$ cat config.mk
export PLATFORM = ihp-sg13g2
export DESIGN_NAME = mem_stage_unit
export DESIGN_NICKNAME = d
export VERILOG_FILES = /design/src/rtl/mem_stage_unit.sv
export SDC_FILE = /design/constraint.sdc
export NUM_CORES = 1
export LEC_CHECK = 0
export BUFFER_PORTS_ARGS = -buffer_cell sg13g2_buf_2
export CAP_MARGIN = 20
export CORE_UTILIZATION = 46
export CTS_CLUSTER_DIAMETER = 30
export DETAILED_ROUTE_END_ITERATION = 8
export PLACE_DENSITY = 0.82
export RECOVER_POWER = 100
export SLEW_MARGIN = 20
export SYNTH_ARGS = -nofsm -noshare
export SYNTH_HDL_FRONTEND = slang
export SYNTH_SLANG_ARGS = --single-unit
export TNS_END_PERCENT = 20
$ cat constraint.sdc
create_clock -name clk_i -period 1.1 [get_ports clk_i]
set_input_delay 0.22 -clock clk_i [delete_from_list [all_inputs] [get_ports clk_i]]
set_output_delay 0.22 -clock clk_i [all_outputs]
set_load 0.03 [all_outputs]
$ cat src/rtl/mem_stage_unit.sv
// MEM pipeline stage: resolves branches, runs a multi-cycle data-memory
// request/acknowledge handshake with timeout, and registers MEM/WB outputs.
module mem_stage_unit #(
    parameter int TIMEOUT = 16
) (
    input  logic        clk_i,
    input  logic        rst_n,
    input  logic        RegWrite_i,
    input  logic        MemtoReg_i,
    input  logic        Branch_i,
    input  logic        MemRead_i,
    input  logic        MemWrite_i,
    input  logic        BeqBne_i,
    input  logic        zero_i,
    input  logic [31:0] program_after_branch_i,
    input  logic [31:0] ALU_Shifter_result_i,
    input  logic [31:0] readData2_i,
    input  logic [4:0]  writeReg_addr_i,
    output logic        mem_req_o,
    output logic        mem_we_o,
    output logic [31:0] mem_addr_o,
    output logic [31:0] mem_wdata_o,
    input  logic        mem_ack_i,
    input  logic [31:0] mem_rdata_i,
    output logic        stall_o,
    output logic        PCSrc_o,
    output logic [31:0] branch_target_o,
    output logic        RegWrite_o,
    output logic        MemtoReg_o,
    output logic [31:0] read_data_o,
    output logic [31:0] ALU_result_o,
    output logic [4:0]  writeReg_addr_o,
    output logic        err_o
);

    localparam int CW = (TIMEOUT > 2) ? $clog2(TIMEOUT) : 1;
    localparam logic [CW-1:0] CNT_LAST = CW'(TIMEOUT - 1);

    typedef enum logic [1:0] {
        IDLE   = 2'd0,
        ACCESS = 2'd1,
        DONE   = 2'd2
    } state_t;

    state_t        state_reg, state_next;
    logic [CW-1:0] cnt_reg, cnt_next;
    logic [31:0]   rdata_reg, rdata_next;
    logic          abort_reg, abort_next;
    logic          err_reg, err_next;
    logic          access;
    logic          is_load;
    logic          stall;

    assign access  = MemRead_i | MemWrite_i;
    // A simultaneous read+write is treated as a write, so it never returns data.
    assign is_load = MemRead_i & ~MemWrite_i;

    always_comb begin
        state_next = state_reg;
        cnt_next   = cnt_reg;
        rdata_next = rdata_reg;
        abort_next = abort_reg;
        err_next   = err_reg;
        stall      = 1'b0;
        case (state_reg)
            IDLE: begin
                if (access) begin
                    stall      = 1'b1;
                    state_next = ACCESS;
                    cnt_next   = '0;
                    abort_next = 1'b0;
                end
            end
            ACCESS: begin
                stall    = 1'b1;
                cnt_next = cnt_reg + 1'b1;
                if (mem_ack_i) begin
                    rdata_next = mem_rdata_i;
                    state_next = DONE;
                end else if (cnt_reg == CNT_LAST) begin
                    err_next   = 1'b1;
                    rdata_next = '0;
                    abort_next = 1'b1;
                    state_next = DONE;
                end
            end
            DONE: begin
                state_next = IDLE;
                cnt_next   = '0;
                abort_next = 1'b0;
            end
            default: begin
                state_next = IDLE;
                cnt_next   = '0;
            end
        endcase
    end

    always_ff @(posedge clk_i or negedge rst_n) begin
        if (!rst_n) begin
            state_reg <= IDLE;
            cnt_reg   <= '0;
            rdata_reg <= '0;
            abort_reg <= 1'b0;
            err_reg   <= 1'b0;
        end else begin
            state_reg <= state_next;
            cnt_reg   <= cnt_next;
            rdata_reg <= rdata_next;
            abort_reg <= abort_next;
            err_reg   <= err_next;
        end
    end

    // MEM/WB register: a stall cycle becomes a bubble, data fields hold.
    always_ff @(posedge clk_i or negedge rst_n) begin
        if (!rst_n) begin
            RegWrite_o      <= 1'b0;
            MemtoReg_o      <= 1'b0;
            read_data_o     <= '0;
            ALU_result_o    <= '0;
            writeReg_addr_o <= '0;
        end else if (!stall) begin
            RegWrite_o      <= RegWrite_i & ~((state_reg == DONE) & abort_reg);
            MemtoReg_o      <= MemtoReg_i;
            read_data_o     <= (is_load && state_reg == DONE) ? rdata_reg : 32'd0;
            ALU_result_o    <= ALU_Shifter_result_i;
            writeReg_addr_o <= writeReg_addr_i;
        end else begin
            RegWrite_o <= 1'b0;
            MemtoReg_o <= 1'b0;
        end
    end

    assign mem_req_o       = (state_reg == ACCESS);
    assign mem_we_o        = MemWrite_i;
    assign mem_addr_o      = ALU_Shifter_result_i;
    assign mem_wdata_o     = readData2_i;
    assign stall_o         = stall;
    assign err_o           = err_reg;
    assign PCSrc_o         = Branch_i & (zero_i ^ BeqBne_i) & ~stall;
    assign branch_target_o = program_after_branch_i;

endmodule

Word-level counts from Yosys, hierarchy flattened
Cells that the tools add are included.
W data, S select, Z words.
- register bits after elaboration: 111
- input bits: 143
- output and inout port bits: 172
- word-level logic and storage cells: 54
- add/sub/neg operators: 1
- equal/unequal tests: 7
- mux-type cells: 17
- bitwise logic cells: 11
- reductions and logical operators: 8
- operators by type and width (operator ; count):
    $mux W32 ; 3
    $pmux W4 S2 ; 1
    $mux W1 ; 6
    $mux W2 ; 3
    $and A1 B1 Y1 ; 5
    $add A4 B1 Y4 const B ; 1
    $eq A4 B4 Y1 const B ; 1
    $mux W4 ; 1
    $ne A2 B2 Y1 const B ; 2
    $not A1 Y1 ; 4
    $pmux W2 S2 ; 1
    $reduce_and A2 Y1 ; 2
    $reduce_and A4 Y1 ; 1
    $ne A3 B1 Y1 const B ; 1
    $pmux W1 S3 ; 1
    $reduce_and A3 Y1 ; 1
    $reduce_bool A3 Y1 ; 1
    $eq A2 B1 Y1 const B ; 1
    $eq A2 B2 Y1 const B ; 1
    $logic_not A2 Y1 ; 1
    $ne A2 B1 Y1 const B ; 1
    $pmux W1 S2 ; 1
    $reduce_bool A2 Y1 ; 1
    $logic_and A1 B1 Y1 ; 1
    2 further kinds ; 2

Logic depth before layout (Yosys ltp)
Gate-level depths: netlist (run 1).
- word-level depth: 5
- depth in mapped cells: 6
- gate-level depth less buffers: 4

Least setup slack after synthesis (run 1)
No wires, ideal clock.
- kind: input to output
- start: input port MemRead_i
- end: output port PCSrc_o
- arrival: 987 ps
- required time: 880 ps
- slack: -107 ps
- cell stages on the path: 4
- path buffers: 1
- cells stage by stage: nor3_2 nor2_1 buf_2 nor3_1
- longest elaborated chain between the ends: 5
- RTL lines (item ; line ; source):
    start, declared ; 11 ; input logic MemRead_i,
    $or A1 B1 Y1 ; 54 ; assign access = MemRead_i | MemWrite_i;
    $mux W1 ; 67 ; if (access) begin
    $pmux W1 S2 ; 65 ; case (state_reg)
    net stall_o ; 25 ; output logic stall_o,
    $not A1 Y1 ; 141 ; assign PCSrc_o = Branch_i & (zero_i ^ BeqBne_i) & ~stall;
    $and A1 B1 Y1 ; 141 ;
    end, declared ; 26 ; output logic PCSrc_o,
The timed path passes the listed nets, and every way through them passes these cells.

Final worst setup path (run 1)
- start: register state_reg[0]
- end: output port PCSrc_o
- longest elaborated chain between the ends: 4
- elaborated cells between the ends (all ways): 5
- those cells by class: eq/ne (1); mux (1); bitwise (2); reduce/logical (1)
- RTL lines (item ; line ; source):
    start, declared ; 45 ; state_t state_reg, state_next;
    start signal, assigned ; 107 ; state_reg <= state_next;
    $eq A2 B1 Y1 or $logic_not A2 Y1 (tied branches) ; 65 ;
    $pmux W1 S2 (*) ; 65 ;
    $not A1 Y1 (*) ; 141 ;
    $and A1 B1 Y1 (*) ; 141 ;
Every way passes the cells marked *; elsewhere a longest branch is shown, timed or not.

==> results of run 1 <==
==> worst max-delay path by stage <==
| stage | endpoint | slack (ns) |
|---|---|---|
| finish | PCSrc_o | -0.04 |
| floorplan | PCSrc_o | 0.03 |
| global route | PCSrc_o | -0.12 |
| detailed placement | stall_o | -0.04 |
| CTS | PCSrc_o | -0.08 |
| global placement | stall_o | -0.007 |
==> kinds of logic (layout without fill, tap and decap cells) <==
kind of cell | after synthesis | after routing | share of synthesized area [%]
AO/OA/AOI/OAI | 73 | 73 | 8.78
buffers and inverters | 191 | 349 | 14.1
flip-flops | 111 | 111 | 60.0
XOR/XNOR | 2 | 2 | 0.320
multiplexers | 38 | 38 | 7.60
AND/OR/NAND/NOR | 91 | 91 | 9.22
==> power by group through the flow <==
stage,Sequential [mW],Clock [mW],Combinational (mW)
finish,8.00,3.26,4.12
global route,8.11,3.47,4.42
CTS,8.00,3.33,4.14
detailed placement,8.04,0,3.95
global placement,8.01,0,3.85
floorplan,8.72,0,1.82
==> routing by layer <==
layer	global-route usage [%]	routed length [um]	vias up
Metal1	-	-	1960
Metal2	18.5	9050	1714
Metal3	13.9	9310	87
Metal4	0.572	398	0
Metal5	0	0	-
==> critical path, stage by stage (launching register included) <==
cell and delay (ns):
dfrbpq_2 0.18, nor3_2 0.09, nor2_2 0.07, buf_1 0.08, nor3_2 0.11, buf_8 0.11
==> stage by stage <==
stage                     setup slack, ns  total power, mW  instances
final                             -0.0418             15.4        664
after global routing               -0.119             16.0        664
after CTS                         -0.0823             15.5        663
after detailed placement          -0.0426             12.0        639
after global placement           -0.00708             11.9        639
after floorplan                    0.0250             10.5        506
==> synth_stat cells <==
library cell	n	area share [%]
xnor2_1	1	0.16
or2_1	1	0.10
nand4_1	1	0.12
nand2b_1	6	0.60
nor3_2	2	0.36
and3_1	2	0.28
mux2_1	38	7.6
nand2_1	4	0.32
a21oi_2	1	0.16
xor2_1	1	0.16
nor3_1	35	3.5
buf_2	11	1.1
o21ai_1	33	3.3
dfrbpq_1	111	60
a22oi_1	2	0.24
a21oi_1	3	0.30
nor2b_1	3	0.30
nor2_1	3	0.24
a21o_1	33	4.6
nand3_1	34	3.4
a221oi_1	1	0.16
inv_1	69	4.1
buf_1	111	8.9
==> layout make-up <==
cell class              instances  area [um^2]  share of cell area, %
multi-input cells             204         2360                   20.8
inverters                      69          377                   3.32
clock buffers                  17          749                   6.60
flip-flops and latches        111         5440                   47.9
clock inverters                 1         5.44                 0.0480
repair buffers                262         2410                   21.3
==> cell usage in the layout, fill, tap and decap left out, types with 6 or more instances in the layout <==
cell type / count
buf_16: 17
buf_2: 165
buf_1: 83
dfrbpq_1: 109
nand3_1: 34
a21o_1: 33
inv_1: 69
buf_8: 10
nand2b_1: 6
nor3_1: 34
o21ai_1: 33
mux2_1: 38
==> timing repair <==
action | in CTS | in global routing
endpoints found under the setup margin | 3 | 43
pin swaps | 2 | 2
setup buffers | 6 | 1
resized for setup | 15 | 8
cloned | 0 | 0
==> results.tsv, run 1 <==
stage	metric	value	unit
outcome	status	finished with violations	
outcome	failing checks	fanout limit, setup timing	
routing	drt total wl	18.8	mm
clock_tree	root buf cell	buf_8	
floorplan	Chip Height	175	um
sta	actual slew at the worst max-slew pin	0.237	ns
worst_setup_path	Critical Path Source Type	flop	
min_path	hold endpoint	rdata_reg[1]$_DFFE_PN0P_	
sta	Sum Neg Setup Slack	-0.0522	ns
worst_setup_path	reg2reg start	cnt_reg[2]$_DFFE_PN0P_	
final_layout	ANT cells	0	
clock_tree	CTS Hold Bufs	0	
global_routing	GR Overflow Total	0	
worst_setup_path	critical path type	reg2out	
run	max cap viols	0	
power_and_ir_drop	Flop pwr share	52.0	%
final_layout	Core Util, Final	59.5	%
yosys	Mean Syn Cell Area	17.9	um^2
sta	RSZ-0062 raised after global routing	yes	
yosys	Yosys reg bits	111	
yosys	synthesized cell area	9070	um^2
worst_setup_path	FF-to-FF setup slack	-0.01	ns
floorplan	Cell Rows	36	
sta	Tmin final	1.14	ns
power_and_ir_drop	Clk pwr share	21.2	%
worst_setup_path	FF-to-FF End	rdata_reg[25]$_DFFE_PN0P_	
clock_tree	Reg clk slew, reported paths	0.03	ns
clock_tree	CTS tree	built	
final_layout	NumNets Final	808	
clock_tree	Clock Sink Count	111	
routing	1st-iter DRT viols	174	
yosys	Warnings, synthesis	1	
routing	vias post-DR	3761	
final_layout	Area Overhead vs Synth	25.1	%
routing	# DRC	0	
worst_setup_path	R2R cell count	5	
floorplan	Initial Util	47.6	%
clock_tree	Worst-Skew Late Latency	0.30	ns
power_and_ir_drop	Power Density	1350	nW/um^2
routing	post-DR wirelength/cell	28.3	um
worst_setup_path	CP Capture Type	primary output	
sta	FMAX	0.876	GHz
yosys	post-synthesis sequential area ratio	60.0	%
floorplan	Die Wd	175	um
placement	IO Port Bufs	186	
worst_setup_path	CP required	0.88	ns
placement	Final HPWL DP	15.3	mm
clock_tree	CTS Buf Count	17	
power_and_ir_drop	internal power	11.5	mW
global_routing	overall routing resource usage	8.11	%
global_routing	number of global-route vias before repair	3988	
power_and_ir_drop	net switching power	3.86	mW
final_layout	layout cell share with drive strength beyond 1	30.7	%
final_layout	Filler Cell Count	970	
floorplan	# IOs	315	
placement	placed cell area	10500	um^2
worst_setup_path	CP max FO	4	
global_routing	first-pass GRT wire length	28.3	mm
clock_tree	htree depth	4	
sta	max-fanout violation count	1	
yosys	Syn Inst Count	506	
power_and_ir_drop	net switching fraction of the power	25.1	%
final_layout	post-route design area	11400	um^2
worst_setup_path	Arrival @ worst endpoint	0.92	ns
floorplan	well-tap cell count	0	
routing	antenna viol nets, final	0	
worst_setup_path	worst setup path startpoint	state_reg[0]$_DFFE_PN0P_	
sta	final setup fails	2	
routing	Via density	5.66	
sta	crit share post-route	104	%
yosys	Distinct cells, synth	23	
min_path	hold depth	3	
min_path	Worst Hold Launch	mem_rdata_i[1]	
global_routing	initial antenna violation count	0	
sta	Slew Limit Headroom	90.5	%
placement	final RePlAce weighted congestion	0.520	
global_routing	largest net degree at the start of global routing	17	
min_path	Hold Path Class	in2reg	
power_and_ir_drop	leakage power	570	nW
power_and_ir_drop	Peak VDD IR	0.0147	V
routing	First-pass DRT Iterations	6	
floorplan	core footprint	19100	um^2
sta	fin. max-slew vios	0	
sta	min setup slack post-route	-0.0418	ns
sta	final count of hold timing violations	0	
power_and_ir_drop	Comb pwr share	26.8	%
floorplan	die area	30800	um^2
yosys	net count after synthesis	649	
sta	Final Skew	0.0103	ns
clock_tree	Max Root-Sink Buffers	2	
sta	Hold Worst Slack	0.0880	ns
Note: power is estimated with default switching activity, not from simulation.
==> run 2, diff against run 1 <==
==> constraint.sdc (replaced) <==
create_clock -name clk_i -period 1.06 [get_ports clk_i]
set_input_delay 0.212 -clock clk_i [delete_from_list [all_inputs] [get_ports clk_i]]
set_output_delay 0.212 -clock clk_i [all_outputs]
set_load 0.03 [all_outputs]
==> results.tsv, run 2 (synthesis results as in run 1) <==
stage	metric	value	unit	change
global_routing	initial antenna violation count	0		unchanged
routing	WL Metal2	9.26	mm	+2.3%
final_layout	ANT cells	0		unchanged
global_routing	overall routing resource usage	8.47	%	+0.36 points
sta	actual slew at the worst max-slew pin	0.233	ns	-0.00444 ns
routing	antenna viol nets, final	0		unchanged
sta	fin. max-slew vios	0		unchanged
global_routing	number of global-route vias before repair	4043		+1.4%
routing	1st-iter DRT viols	213		+22%
min_path	Hold Path Class	in2reg		
clock_tree	CTS Hold Bufs	0		unchanged
clock_tree	Worst-Skew Late Latency	0.30	ns	about the same
clock_tree	htree depth	4		unchanged
power_and_ir_drop	Peak VDD IR	0.0178	V	+21%
outcome	status	finished with violations		
floorplan	die area	30800	um^2	unchanged
clock_tree	Clock Sink Count	111		unchanged
worst_setup_path	CP Capture Type	primary output		
worst_setup_path	CP max FO	3		-1
global_routing	largest net degree at the start of global routing	17		unchanged
sta	FMAX	0.902	GHz	
sta	Sum Neg Setup Slack	-0.109	ns	-0.0563 ns
routing	drt total wl	19.3	mm	+2.8%
power_and_ir_drop	Power Density	1410	nW/um^2	+4.3%
global_routing	GR Overflow Total	0		unchanged
power_and_ir_drop	leakage power	571	nW	+0.22%
sta	min setup slack post-route	-0.0483	ns	-0.00647 ns
clock_tree	Max Root-Sink Buffers	2		unchanged
placement	IO Port Bufs	186		unchanged
floorplan	# IOs	315		unchanged
floorplan	Chip Height	175	um	unchanged
power_and_ir_drop	Total Power	15.8	mW	+2.9%
sta	max-fanout violation count	1		unchanged
clock_tree	root buf cell	buf_8		
routing	Via density	5.79		+2.2%
routing	vias post-DR	3802		+1.1%
routing	post-DR wirelength/cell	29.4	um	+3.9%
sta	final setup fails	14		+12
sta	Slew Limit Headroom	90.7	%	+0.18 points
sta	crit share post-route	105	%	
floorplan	core footprint	19100	um^2	unchanged
final_layout	Filler Cell Count	1008		+3.9%
placement	Final HPWL DP	16.0	mm	+4.4%
global_routing	first-pass GRT wire length	29.3	mm	+3.4%
sta	Hold Worst Slack	0.0675	ns	-0.0205 ns
placement	final RePlAce weighted congestion	0.522		+0.25%
outcome	failing checks	fanout limit, setup timing		
sta	RSZ-0062 raised after global routing	yes		
floorplan	Initial Util	47.6	%	unchanged
sta	Tmin final	1.11	ns	
final_layout	most frequent cells in the layout	155 x buf_1, 108 x dfrbpq_1, 84 x buf_2		
floorplan	Die Wd	175	um	unchanged
routing	# DRC	0		unchanged
final_layout	layout cell share with drive strength beyond 1	19.0	%	-12 points
floorplan	Cell Rows	36		unchanged
final_layout	most common cell after layout, fill and taps aside	buf_1		
run	max cap viols	0		unchanged
final_layout	Area Overhead vs Synth	23.4	%	
clock_tree	Reg clk slew, reported paths	0.03	ns	about the same
worst_setup_path	critical path type	reg2out		
sta	Final Skew	0.00494	ns	-0.00532 ns
worst_setup_path	CP required	0.85	ns	-0.03 ns
clock_tree	CTS Buf Count	17		unchanged
routing	DR WL Metal4	684	um	+72%
final_layout	NumNets Final	801		-0.87%
floorplan	well-tap cell count	0		unchanged
clock_tree	CTS tree	built		
worst_setup_path	Critical Path Source Type	flop		
routing	Metal3 wire length	9.34	mm	+0.33%
worst_setup_path	Arrival @ worst endpoint	0.90	ns	-0.02 ns
sta	final count of hold timing violations	0		unchanged
routing	First-pass DRT Iterations	6		unchanged
run 2: cell count changes in the layout (fill, tap and decap cells not counted), sizes merged:
cell	before	now
buf	279	272
run 2: where the power goes:
group          total (mW)  switching [mW]  internal, mW
clock                3.39            1.13          2.26
sequential           8.30           0.502          7.79
combinational        4.14            2.40          1.74
run 2: stage by stage:
stage | cells | utilization, % | setup slack, ns | cell area, um^2
floorplan | 506 | - | 0.00104 | 9080
global route | 657 | 58.7 | -0.119 | 11200
global placement | 636 | 55.2 | -0.00631 | 10500
finish | 657 | 58.7 | -0.0483 | 11200
detailed placement | 636 | 55.2 | -0.0543 | 10500
CTS | 657 | 59.8 | -0.0527 | 11400
run 2: final timing paths:
path | from | to | slack (ns) | depth (start not counted)
min in group asynchronous | rst_n | writeReg_addr_o[3]$_DFFE_PN0N_ | 0.25 | 1
max in group asynchronous | rst_n | rdata_reg[28]$_DFFE_PN0P_ | 0.26 | 3
worst max-delay path | state_reg[0]$_DFFE_PN0P_ | PCSrc_o | -0.05 | 4
worst min-delay path | MemtoReg_i | MemtoReg_o$_DFF_PN0_ | 0.07 | 2
worst min register to register | rdata_reg[22]$_DFFE_PN0P_ | rdata_reg[22]$_DFFE_PN0P_ | 0.30 | 2
worst max register to register | state_reg[0]$_DFFE_PN0P_ | read_data_o[15]$_DFFE_PN0N_ | -0.01 | 7
run 2: cell type report:
| cell class | instances | area, um^2 | share of cell area, % |
|---|---|---|---|
| flip-flops and latches | 111 | 5440 | 48.6 |
| multi-input cells | 204 | 2360 | 21.1 |
| clock inverters | 1 | 5.44 | 0.0486 |
| inverters | 69 | 377 | 3.37 |
| repair buffers | 255 | 2260 | 20.2 |
| clock buffers | 17 | 749 | 6.69 |
run 2: worst max-delay path, cell delays in order (launching register included):
cell and delay (ns):
dfrbpq_2 0.19, nor3_2 0.09, nor2_2 0.09, nor3_2 0.12, buf_8 0.11
run 2: per-layer routing:
| metal | global-route usage (%) | share of wire [%] | up-vias |
|---|---|---|---|
| Metal1 | - | - | 1952 |
| Metal2 | 19.6 | 48 | 1730 |
| Metal3 | 14.0 | 48 | 118 |
| Metal4 | 1.03 | 3.5 | 2 |
| Metal5 | 0 | 0.0052 | - |
run 2: repair_timing:
action	4_1_cts	5_1_grt
endpoints found under the setup margin	3	52
pin swaps	3	2
setup buffers	3	0
gates cloned	0	0
gates resized for setup	14	10
